==> config.mk <==
export PLATFORM = ihp-sg13g2
export DESIGN_NAME = sr_flag_arbiter
export DESIGN_NICKNAME = d
export VERILOG_FILES = /design/src/rtl/sr_flag_pkg.sv /design/src/rtl/sr_flag_cell.sv /design/src/rtl/sr_flag_arbiter.sv
export SDC_FILE = /design/constraint.sdc
export NUM_CORES = 1
export LEC_CHECK = 0
export BUFFER_PORTS_ARGS = -buffer_cell sg13g2_buf_4
export CORE_MARGIN = 20
export CORE_UTILIZATION = 48
export CTS_CLUSTER_DIAMETER = 150
export CTS_CLUSTER_SIZE = 5
export DETAILED_ROUTE_END_ITERATION = 8
export PLACE_DENSITY = 0.9
export SLEW_MARGIN = 10
export SYNTH_ARGS = -nofsm -noshare
export SYNTH_HDL_FRONTEND = slang
export SYNTH_SLANG_ARGS = --single-unit
==> constraint.sdc <==
create_clock -name clk -period 1.05 [get_ports clk]
set_clock_uncertainty 0.05 [all_clocks]
set_input_delay 0.21 -clock clk [delete_from_list [all_inputs] [get_ports clk]]
set_output_delay 0.21 -clock clk [all_outputs]
set_load 0.1 [all_outputs]
==> src/rtl/sr_flag_pkg.sv <==
// sr_flag_pkg: shared command encodings, FSM states and sizing helper for the SR flag arbiter
package sr_flag_pkg;
  localparam logic [1:0] CMD_HOLD = 2'b00;
  localparam logic [1:0] CMD_RST  = 2'b01;
  localparam logic [1:0] CMD_SET  = 2'b10;
  localparam logic [1:0] CMD_BOTH = 2'b11;
  typedef enum logic {ST_IDLE, ST_APPLY} state_t;
  function automatic int clog2_min1(input int n);
    return (n < 2) ? 1 : $clog2(n);
  endfunction
endpackage

==> src/rtl/sr_flag_cell.sv <==
// sr_flag_cell: synchronous SR flag cell; a set+reset holds under SR_FLAG_CONFLICT_DETECT_EN, else resets
module sr_flag_cell
  import sr_flag_pkg::*;
(
  input  logic clk,
  input  logic rst,
  input  logic en,
  input  logic s,
  input  logic r,
  output logic q
);
  logic [1:0] w_sr;
  logic       w_both;
  assign w_sr = {s, r};
`ifdef SR_FLAG_CONFLICT_DETECT_EN
  assign w_both = q;
`else
  assign w_both = 1'b0;
`endif
  always_ff @(posedge clk)
    if (rst) q <= 1'b0;
    else if (en) q <= (w_sr == CMD_SET) ? 1'b1 : (w_sr == CMD_RST) ? 1'b0 : (w_sr == CMD_BOTH) ? w_both : q;
endmodule

==> src/rtl/sr_flag_arbiter.sv <==
// sr_flag_arbiter: round-robin sharing of NFLAGS SR flag cells among NREQ requesters
// Optional conflict reporting on a captured set+reset: SR_FLAG_CONFLICT_DETECT_EN
module sr_flag_arbiter
  import sr_flag_pkg::*;
#(
  parameter int NREQ   = 4,
  parameter int NFLAGS = 8,
  localparam int IW    = clog2_min1(NFLAGS),
  localparam int NW    = clog2_min1(NREQ)
) (
  input  logic                 clk,
  input  logic                 rst,
  input  logic                 en,
  input  logic                 clr_all,
  input  logic [NREQ-1:0]      req,
  input  logic [NREQ-1:0]      cmd_s,
  input  logic [NREQ-1:0]      cmd_r,
  input  logic [NREQ*IW-1:0]   idx,
  output logic [NREQ-1:0]      gnt,
  output logic                 busy,
  output logic [NFLAGS-1:0]    flags,
  output logic                 err_valid,
  output logic [NW-1:0]        err_id
);
  state_t          r_state;
  logic [NW-1:0]   r_rr, w_win, w_j;
  logic [IW-1:0]   r_idx;
  logic [IW-1:0]   w_idx [NREQ];
  logic [NREQ-1:0] r_gnt;
  logic            r_s, r_r, r_busy, w_found, w_take;
  genvar g;
  for (g = 0; g < NREQ; g++) begin : g_unpack
    assign w_idx[g] = idx[g*IW +: IW];
  end
  // Scan from the highest offset down so the nearest requester at or after r_rr wins
  always_comb begin
    w_found = 1'b0;
    w_win   = '0;
    w_j     = '0;
    for (int k = NREQ - 1; k >= 0; k--) begin
      w_j = NW'((int'(r_rr) + k) % NREQ);
      if (req[w_j]) begin
        w_found = 1'b1;
        w_win   = w_j;
      end
    end
  end
  assign w_take = (r_state == ST_IDLE) && en && w_found;
  always_ff @(posedge clk)
    if (rst) begin
      r_state <= ST_IDLE;
      r_rr    <= '0;
      r_s     <= 1'b0;
      r_r     <= 1'b0;
      r_idx   <= '0;
      r_gnt   <= '0;
      r_busy  <= 1'b0;
    end else if (r_state == ST_IDLE) begin
      if (w_take) begin
        r_state <= ST_APPLY;
        r_s     <= cmd_s[w_win];
        r_r     <= cmd_r[w_win];
        r_idx   <= w_idx[w_win];
        r_gnt   <= NREQ'(1) << w_win;
        r_busy  <= 1'b1;
        r_rr    <= NW'((int'(w_win) + 1) % NREQ);
      end
    end else begin
      r_state <= ST_IDLE;
      r_gnt   <= '0;
      r_busy  <= 1'b0;
    end
  assign gnt  = r_gnt;
  assign busy = r_busy;
  // clr_all overrides the captured command by forcing a reset into every cell
  for (g = 0; g < NFLAGS; g++) begin : g_cell
    logic w_sel;
    assign w_sel = (r_state == ST_APPLY) && (r_idx == IW'(g));
    sr_flag_cell u_cell (
      .clk (clk),
      .rst (rst),
      .en  (w_sel | clr_all),
      .s   (w_sel & r_s & ~clr_all),
      .r   (clr_all | (w_sel & r_r)),
      .q   (flags[g])
    );
  end
`ifdef SR_FLAG_CONFLICT_DETECT_EN
  logic [NW-1:0] r_id, r_err_id;
  logic          r_err_valid, w_conf;
  assign w_conf = (r_state == ST_APPLY) && !clr_all && r_s && r_r;
  always_ff @(posedge clk)
    if (rst) begin
      r_id        <= '0;
      r_err_valid <= 1'b0;
      r_err_id    <= '0;
    end else begin
      if (w_take) r_id <= w_win;
      r_err_valid <= w_conf;
      if (w_conf) r_err_id <= r_id;
    end
  assign err_valid = r_err_valid;
  assign err_id    = r_err_id;
`else
  assign err_valid = 1'b0;
  assign err_id    = '0;
`endif
endmodule

==> flow_summary.yaml, run 1 <==
floorplan:
  coreArea_mm2: 0.00483
  initial_core_util: 0.507
  taps: 0
  ios: 44
  design.die.area_mm2: 0.0124
  dieWidth_um: 111
  num_rows: 18
  die_y_um: 111
routing:
  viasPerCell: 5.42
  routed_wl_mm: 5.65
  drt-metal2-wl_mm: 3.20
  wl_per_cell_um: 22.1
  dr.first_iter.drc_count: 111
  drc_errors: 0
  wl_metal4_um: 260
  top_layer: "Metal4"
  dr.pass1.iters: 4
  metal3_length_mm: 2.18
  antenna_left: 0
  vias: 1388
global_routing:
  grt_pass1_vias: 1435
  antenna_found_initial: 0
  grt_usage: 0.0670
  grt_overflow: 0
  grt_pass1_wl_mm: 8.96
  grt_max_degree: 9
timing:
  hold_violations: 0
  worst_slew_pin_slew_ps: 231
  rsz0062_at_grt: "true"
  fmax_mhz: 865
  slew_headroom: 0.908
  worst_slack_ps: -106
  setup_viol: 6
  period_share: 1.10
  layout_min_cycle_time_ps: 1160
  drv_fanout: 0
  fin_tns_setup_ps: -453
  final_max_slew_viol_count: 0
synth:
  ys_top_cells_by_count: "dfrbpq_1, inv_1, a21oi_1, a221oi_1, buf_1"
  synth_seq_area_share: 0.420
  yosysWarnings: 1
  syn_area_per_cell_um2: 14.5
  synthFlopType: "dfrbpq_1"
  syn_inst: 169
  synth_top_area_share: 0.420
  synth.area.top_cells: "dfrbpq_1, a221oi_1, a21oi_1"
  netlist_area_mm2: 0.00245
  synthMostInstantiatedCell: "dfrbpq_1"
  synth_cell_types: 28
  synth-seq-cells: 21
  synth_top_cell_by_area: "dfrbpq_1"
min_path:
  hold_class: "in2reg"
final_layout:
  fillers: 230
  regArea_mm2: 0.00103
  drive_above_1_share: 0.273
  nets: 283
  design_area_mm2: 0.00344
  syn_to_final_growth_pct: 40.4
  multi_input_area_mm2: 0.00111
  antenna_cells_inserted: 0
pwr:
  clockPowerShare: 0.192
  leakage_uw: 0.112
  powerDensity_mw_per_mm2: 555
  combPwrFrac: 0.203
  ir_worst_vdd_mv: 4.10
  intPower_uw: 1490
  sw_frac_of_total: 0.221
  p_sw_uw: 421
  seqPwrFrac: 0.605
outcome:
  violations: "negative setup slack"
  outcome: "finished with violations"
clock_tree:
  cts_sinks: 21
  cts_buffer_depth: 2
  tritoncts.num_buffers: 5
  cts_root_buf: "buf_4"
  cts_tree: "built"
  insertion_delay_ps: 190
  clk_pin_slew_ps: 40
  htree_levels: 2
setup_path:
  critical_path_arrival_ps: 1160
  crit_path_end_kind: "flip-flop"
  crit_type: "reg2reg"
  r2r_slack_ps: -110
  cp_max_fo: 8
  startpoint_type: "flip-flop"
  required_ps: 1050
place:
  placed_cell_area_mm2: 0.00323
  port_buffers: 40
  gp_congestion: 0.527
  dp_hpwl_mm: 4.53
job:
  maxCapViolCount: 0
==> cells in the final DEF, fill, tap and decap left out, types with 3 or more instances in the layout <==
cell type  count
a21oi_1       13
a22oi_1        3
nand2b_1       9
tiehi         21
buf_2          7
inv_1         22
nand2_1        5
nor3_1         4
buf_8          3
nand3_1        8
tielo          3
o21ai_1        8
buf_4         45
nor2b_1        6
and3_1         4
a21oi_2        4
buf_1         25
nor2b_2        3
a221oi_1      17
nor2_1        11
dfrbpq_1      19
==> logic make-up (layout without fill, tap and decap cells) <==
| family | after synthesis | in the layout | share of synthesized area |
|---|---|---|---|
| buffers and inverters | 40 | 105 | 0.139 |
| AO/OA/AOI/OAI | 47 | 47 | 0.217 |
| multiplexers | 1 | 1 | 0.00741 |
| other | 2 | 24 | 0.00593 |
| AND/OR/NAND/NOR | 58 | 58 | 0.211 |
| flip-flops | 21 | 21 | 0.420 |
==> power by group through the flow <==
stage          Combinational (µW)  Clock, µW  Sequential, µW
5_1_grt                       423        411            1160
3_5_place_dp                  345          0            1170
2_1_floorplan                 200          0            1190
4_1_cts                       371        381            1150
6_report                      388        366            1150
3_3_place_gp                  339          0            1160
==> registers in the layout, indices dropped and copies added, names as in the netlist <==
signal / flops
busy: 1
r_rr: 2
r_idx: 3
g_cell.u_cell.q: 8
gnt: 4
r_state: 1
r_r: 1
r_s: 1
==> final cells by class <==
type | instances | share of cell area
multi-input cells | 106 | 0.322
flip-flops and latches | 21 | 0.300
repair buffers | 75 | 0.261
tie cells | 24 | 0.0507
inverters | 22 | 0.0406
clock buffers | 5 | 0.0211
clock inverters | 3 | 0.00475
==> worst max-delay path: stages (launching register included) <==
cell	delay, ps
dfrbpq_2	260
nor2b_2	150
a22oi_1	100
buf_2	120
buf_8	80
a21oi_2	70
o21ai_1	70
a221oi_1	130
==> timing repair <==
item,in CTS,in global routing
setup endpoints to repair,9,11
hold buffers,0,0
setup buffers,2,2
hold endpoints to repair,0,0
pin swaps,8,6
cloned,0,0
resized for setup,11,7
==> worst paths after layout <==
path                                    startpoint                  to  cells after the start
worst max-delay path                       r_rr[1]            r_idx[1]                      7
worst min-delay path                           rst             r_rr[0]                      2
worst max register to register             r_rr[1]            r_idx[1]                      7
worst min register to register  g_cell[1].u_cell.q  g_cell[1].u_cell.q                      2
==> metrics by stage <==
step / std cells / hold WS [ps] / setup slack [ps] / power, µW / utilization
3_3_place_gp: 245 / 225 / -130 / 1500 / 0.668
6_report: 256 / 112 / -106 / 1910 / 0.711
4_1_cts: 255 / 106 / -93.9 / 1900 / 0.702
5_1_grt: 256 / 102 / -207 / 1990 / 0.711
2_1_floorplan: 191 / 209 / -4.53 / 1390 / -
3_5_place_dp: 245 / 232 / -134 / 1510 / 0.668
==> per-layer routing <==
layer / up-vias / GRT usage
Metal2: 590 / 0.193
Metal1: 750 / -
Metal5: - / 0
Metal4: 0 / 0.00197
Metal3: 48 / 0.0878
Note: power is estimated with default switching activity, not from simulation.
==> run 2, diff against run 1 <==
- CORE_UTILIZATION: 48 -> 49
- SYNTH_HIERARCHICAL: default -> 1
==> run 2 against run 1 <==
Power up 3.2%. Die area increased by 6.0%. Synthesized area increased by 12%. Critical path type unchanged. The flow still finishes with violations (negative setup slack). Critical endpoint is now r_r.
==> flow_summary.yaml, run 2 <==
place:
  post-place-ws_ps: -172
  placed_cell_area_mm2: 0.00364
  dp_hpwl_mm: 5.03
  gp_congestion: 0.529
  port_buffers: 40
timing:
  hold_violations: 0
  period_share: 1.06
  worst_slack_ps: -66.9
  holdWs_ps: 158
  drv_fanout: 0
  rsz0062_at_grt: "true"
  fmax_mhz: 895
  worst_slew_pin_slew_ps: 203
  setup_viol: 6
  final_max_slew_viol_count: 0
  layout_min_cycle_time_ps: 1120
  slew_headroom: 0.919
routing:
  antenna_left: 0
  wl_per_cell_um: 20.7
  vias: 1636
  drc_errors: 0
  routed_wl_mm: 6.15
  dr.pass1.iters: 4
  viasPerCell: 5.51
  dr.first_iter.drc_count: 122
floorplan:
  taps: 0
  design.die.area_mm2: 0.0132
  ios: 44
  initial_core_util: 0.512
  num_rows: 19
  dieWidth_um: 115
  coreArea_mm2: 0.00534
  die_y_um: 115
clock_tree:
  cts_buffer_depth: 2
  htree_levels: 2
  clk_pin_slew_ps: 40
  ctsHoldBuffers: 0
  cts_tree: "built"
  insertion_delay_ps: 190
  cts_sinks: 21
  tritoncts.num_buffers: 5
  cts_root_buf: "buf_4"
synth:
  synthFlopType: "dfrbpq_1"
  ys_top_cells_by_count: "nor2b_1, dfrbpq_1, a21oi_1"
  yosysWarnings: 11
  synth_seq_area_share: 0.376
  synth_top_cell_by_area: "dfrbpq_1"
  synthMostInstantiatedCell: "nor2b_1"
  syn_area_per_cell_um2: 14.0
  synth_cell_types: 33
  synth.area.top_cells: "dfrbpq_1, nor2b_1, a221oi_1"
  syn_inst: 195
  synth-seq-cells: 21
  netlist_area_mm2: 0.00274
  synth_top_area_share: 0.376
final_layout:
  drive_above_1_share: 0.273
  largest_register_ffs: 8
  syn_to_final_growth_pct: 40.6
  final_cell_mix: "buf_4, buf_1, tiehi, nor2b_1, dfrbpq_1"
  fin_util: 0.720
  fillers: 273
  antenna_cells_inserted: 0
  design_area_mm2: 0.00385
  final_common_cell: "buf_4"
  nets: 324
  largest_register: "g_cell.u_cell/q"
setup_path:
  crit_slowest_cell: "dfrbpq_2"
  cp_max_fo: 4
  slowest_delay_ps: 200
  worstPathCellList: "buf_2 -> nand2b_1 -> a221oi_1 -> nor2_2 -> a221oi_1 -> a221oi_1"
  startpoint_type: "flip-flop"
  crit_path_end_kind: "flip-flop"
  crit_type: "reg2reg"
  cp_common_cell: "a221oi_1"
  critical_path_arrival_ps: 1130
  required_ps: 1060
pwr:
  ir_worst_vdd_mv: 4.06
  powerDensity_mw_per_mm2: 512
  power_uw: 1970
  leakage_uw: 0.115
global_routing:
  grt_usage: 0.0717
  grt_pass1_wl_mm: 10.2
  grt_pass1_vias: 1630
  grt_overflow: 0
  antenna_found_initial: 0
  grt_max_degree: 9
min_path:
  hold_class: "in2reg"
outcome:
  outcome: "finished with violations"
  violations: "negative setup slack"
job:
  maxCapViolCount: 0
-- run 2: cell types whose count changed in the layout (fill, tap and decap cells not counted), moves of 5 or more --
cell,change
a221oi_1,-5
nand2b_1,-5
a21o_1,+8
buf_1,+16
nor2b_1,+14
inv_1,-7
a21oi_2,+6
-- run 2: repair_timing --
| item | in CTS | in global routing |
|---|---|---|
| setup buffers | 2 | 6 |
| setup endpoints to repair | 7 | 14 |
| pin swaps | 9 | 8 |
| gates resized for setup | 7 | 11 |
-- run 2: critical path: cells and delay by family (launching register included) --
family / cells / cell delay, ps
AO/OA/AOI/OAI: 3 / 480
flip-flops: 1 / 200
AND/OR/NAND/NOR: 2 / 180
buffers and inverters: 1 / 80
-- run 2: per-layer routing --
layer   routed length, µm  up-vias  track usage
Metal1                  -      871            -
Metal2               3620      703        0.210
Metal3               2210       62       0.0914
Metal4                310        0     0.000750
Metal5                  0        -            0
-- run 2: area by class of cell --
class | count | area (µm²) | share of cell area
Multi-Input combinational cell | 139 | 1500 | 0.391
Clock buffer | 5 | 72.6 | 0.0189
Sequential cell | 21 | 1030 | 0.268
Inverter | 14 | 79.8 | 0.0207
Timing Repair Buffer | 91 | 969 | 0.252
Clock inverter | 3 | 16.3 | 0.00424
Tie cell | 24 | 174 | 0.0453
-- run 2: kinds of logic (layout without fill, tap and decap cells) --
logic type,after synthesis,in the layout,synth area share
buffers and inverters,25,113,0.0669
multiplexers,3,3,0.0205
AND/OR/NAND/NOR,78,78,0.264
other,10,24,0.0265
flip-flops,21,21,0.376
AO/OA/AOI/OAI,58,58,0.247
-- run 2: power by group --
part / switching, µW / internal (µW)
Clock: 181 / 184
Sequential: 21.9 / 1130
Combinational: 246 / 211
-- run 2: through the flow --
step | std cells | setup TNS, ps
6_report | 297 | -350
5_1_grt | 297 | -966
4_1_cts | 292 | -252
3_5_place_dp | 282 | -1120
3_3_place_gp | 282 | -820
2_1_floorplan | 209 | 0
-- run 2: path summary, 6_finish.rpt --
path                      start            endpoint  slack [ps]  cells after the start
max                     r_rr[0]                 r_r         -70                      6
min                          en                busy         160                      3
max reg2reg             r_rr[0]                 r_r         -70                      6
min reg2reg  g_cell[6].u_cell/q  g_cell[6].u_cell/q         240                      2
==> run 3, diff against run 2 <==
- SETUP_SLACK_MARGIN: default -> 0.5
- SLEW_MARGIN: 10 -> 25
==> run 3 against run 2 <==
The flow still finishes with violations (negative setup slack). Die area is the same. Register-to-register slack lost 120 ps. Core utilization grew 19 points. Sequential share of layout area shrank 4.9 points. Highest routed layer unchanged. Critical path depth is the same. Maximum frequency shrank 9.7%. Worst setup slack lost 120 ps.
==> flow_summary.yaml, run 3 (synthesis gave the netlist of run 2 again) <==
routing:
  vias: 2019
  dr.first_iter.drc_count: 246
  antenna_left: 0
  wl_per_cell_um: 30.8
  viasPerCell: 6.33
  drc_errors: 0
  dr.pass1.iters: 4
  routed_wl_mm: 9.84
final_layout:
  final_cells: 319
  largest_register: "g_cell.u_cell/q"
  final_common_cell: "buf_1"
  drive_above_1_share: 0.480
  largest_register_ffs: 8
  antenna_cells_inserted: 0
  final_cell_mix: "buf_1, buf_4, tiehi, buf_2, dfrbpq_2"
  syn_to_final_growth_pct: 76.9
  nets: 346
global_routing:
  grt_max_degree: 9
  grt_pass1_wl_mm: 12.4
  grt_overflow: 0
  grt_pass1_vias: 1803
  grt_usage: 0.0883
  antenna_found_initial: 0
clock_tree:
  htree_levels: 2
  cts_sinks: 21
  cts_buffer_depth: 2
  insertion_delay_ps: 200
  cts_root_buf: "buf_4"
  ctsHoldBuffers: 0
  tritoncts.num_buffers: 5
  cts_tree: "built"
  clk_pin_slew_ps: 50
floorplan:
  taps: 0
  num_rows: 19
  initial_core_util: 0.512
  die_y_um: 115
  design.die.area_mm2: 0.0132
  coreArea_mm2: 0.00534
  dieWidth_um: 115
  ios: 44
place:
  post-place-ws_ps: -150
  gp_congestion: 0.529
  dp_cells: 266
  dp_hpwl_mm: 4.94
  port_buffers: 40
timing:
  rsz0062_at_grt: "true"
  final_max_slew_viol_count: 0
  slew_headroom: 0.912
  drv_fanout: 0
  hold_violations: 0
  layout_min_cycle_time_ps: 1240
  worst_slew_pin_slew_ps: 221
  holdWs_ps: 153
  period_share: 1.18
  worst_slack_ps: -187
  fmax_mhz: 808
  setup_viol: 11
  fin_tns_setup_ps: -906
setup_path:
  critical_path_arrival_ps: 1240
  critPathLaunch: "r_rr[1]"
  r2r-start: "r_rr[1]"
  crit_slowest_cell: "dfrbpq_2"
  slowest_delay_ps: 220
  cp_common_cell: "a221oi_1"
  required_ps: 1050
  cp_max_fo: 4
  worstPathCellList: "buf_1 -> a21o_1 -> a221oi_1 -> buf_2 -> a221oi_1 -> a221oi_1"
  ff2ff_path_depth: 6
  startpoint_type: "flip-flop"
  crit_path_end_kind: "flip-flop"
  crit_type: "reg2reg"
pwr:
  ir_worst_vdd_mv: 4.44
  powerDensity_mw_per_mm2: 451
  leakage_uw: 0.0973
outcome:
  violations: "negative setup slack"
  outcome: "finished with violations"
min_path:
  hold_class: "in2reg"
  holdPathStages: 3
  hp-start: "en"
job:
  maxCapViolCount: 0
==> run 3: final cells by class <==
class | instances | area, µm²
Clock buffer | 5 | 72.6
Clock inverter | 3 | 16.3
Fill cell | 129 | 499
Inverter | 14 | 79.8
Multi-Input combinational cell | 139 | 1690
Sequential cell | 21 | 1060
Tie cell | 24 | 174
Timing Repair Buffer | 113 | 1750
==> run 3: worst paths after layout <==
| kind | to | slack (ps) |
|---|---|---|
| setup reg to reg | r_idx[2] | -190 |
| hold reg to reg | r_r | 300 |
| hold / removal | busy | 150 |
| setup / recovery | r_idx[2] | -190 |
==> run 3: repair_timing <==
action / 4_1_cts / 5_1_grt
setup buffers: 28 / 17
setup endpoints to repair: 34 / 34
gates cloned: 0 / 0
pin swaps: 26 / 22
resized for setup: 55 / 31
==> run 3: layer usage <==
layer | share of wire | global-route usage | routed length, µm
Metal5 | 0 | 0 | 0
Metal4 | 0.12 | 0.00825 | 1230
Metal3 | 0.34 | 0.105 | 3300
Metal2 | 0.54 | 0.261 | 5310
==> run 3: worst max-delay path: cells and delay by family (launching register included) <==
family,cells,cell delay (ps)
buf+inv,2,250
flops,1,220
compound gates,4,570
==> run 3: metrics by stage <==
stage	utilization	total power, µW	instance area, µm²
floorplan	-	1470	3010
global placement	0.683	1590	3650
detailed placement	0.683	1600	3650
CTS	0.846	2060	4520
global route	0.907	2250	4840
finish	0.907	2180	4840
==> run 3: where the power goes <==
part           switching (µW)  internal [µW]
clock                     200            184
sequential               33.3           1130
combinational             322            311
total                     555           1630
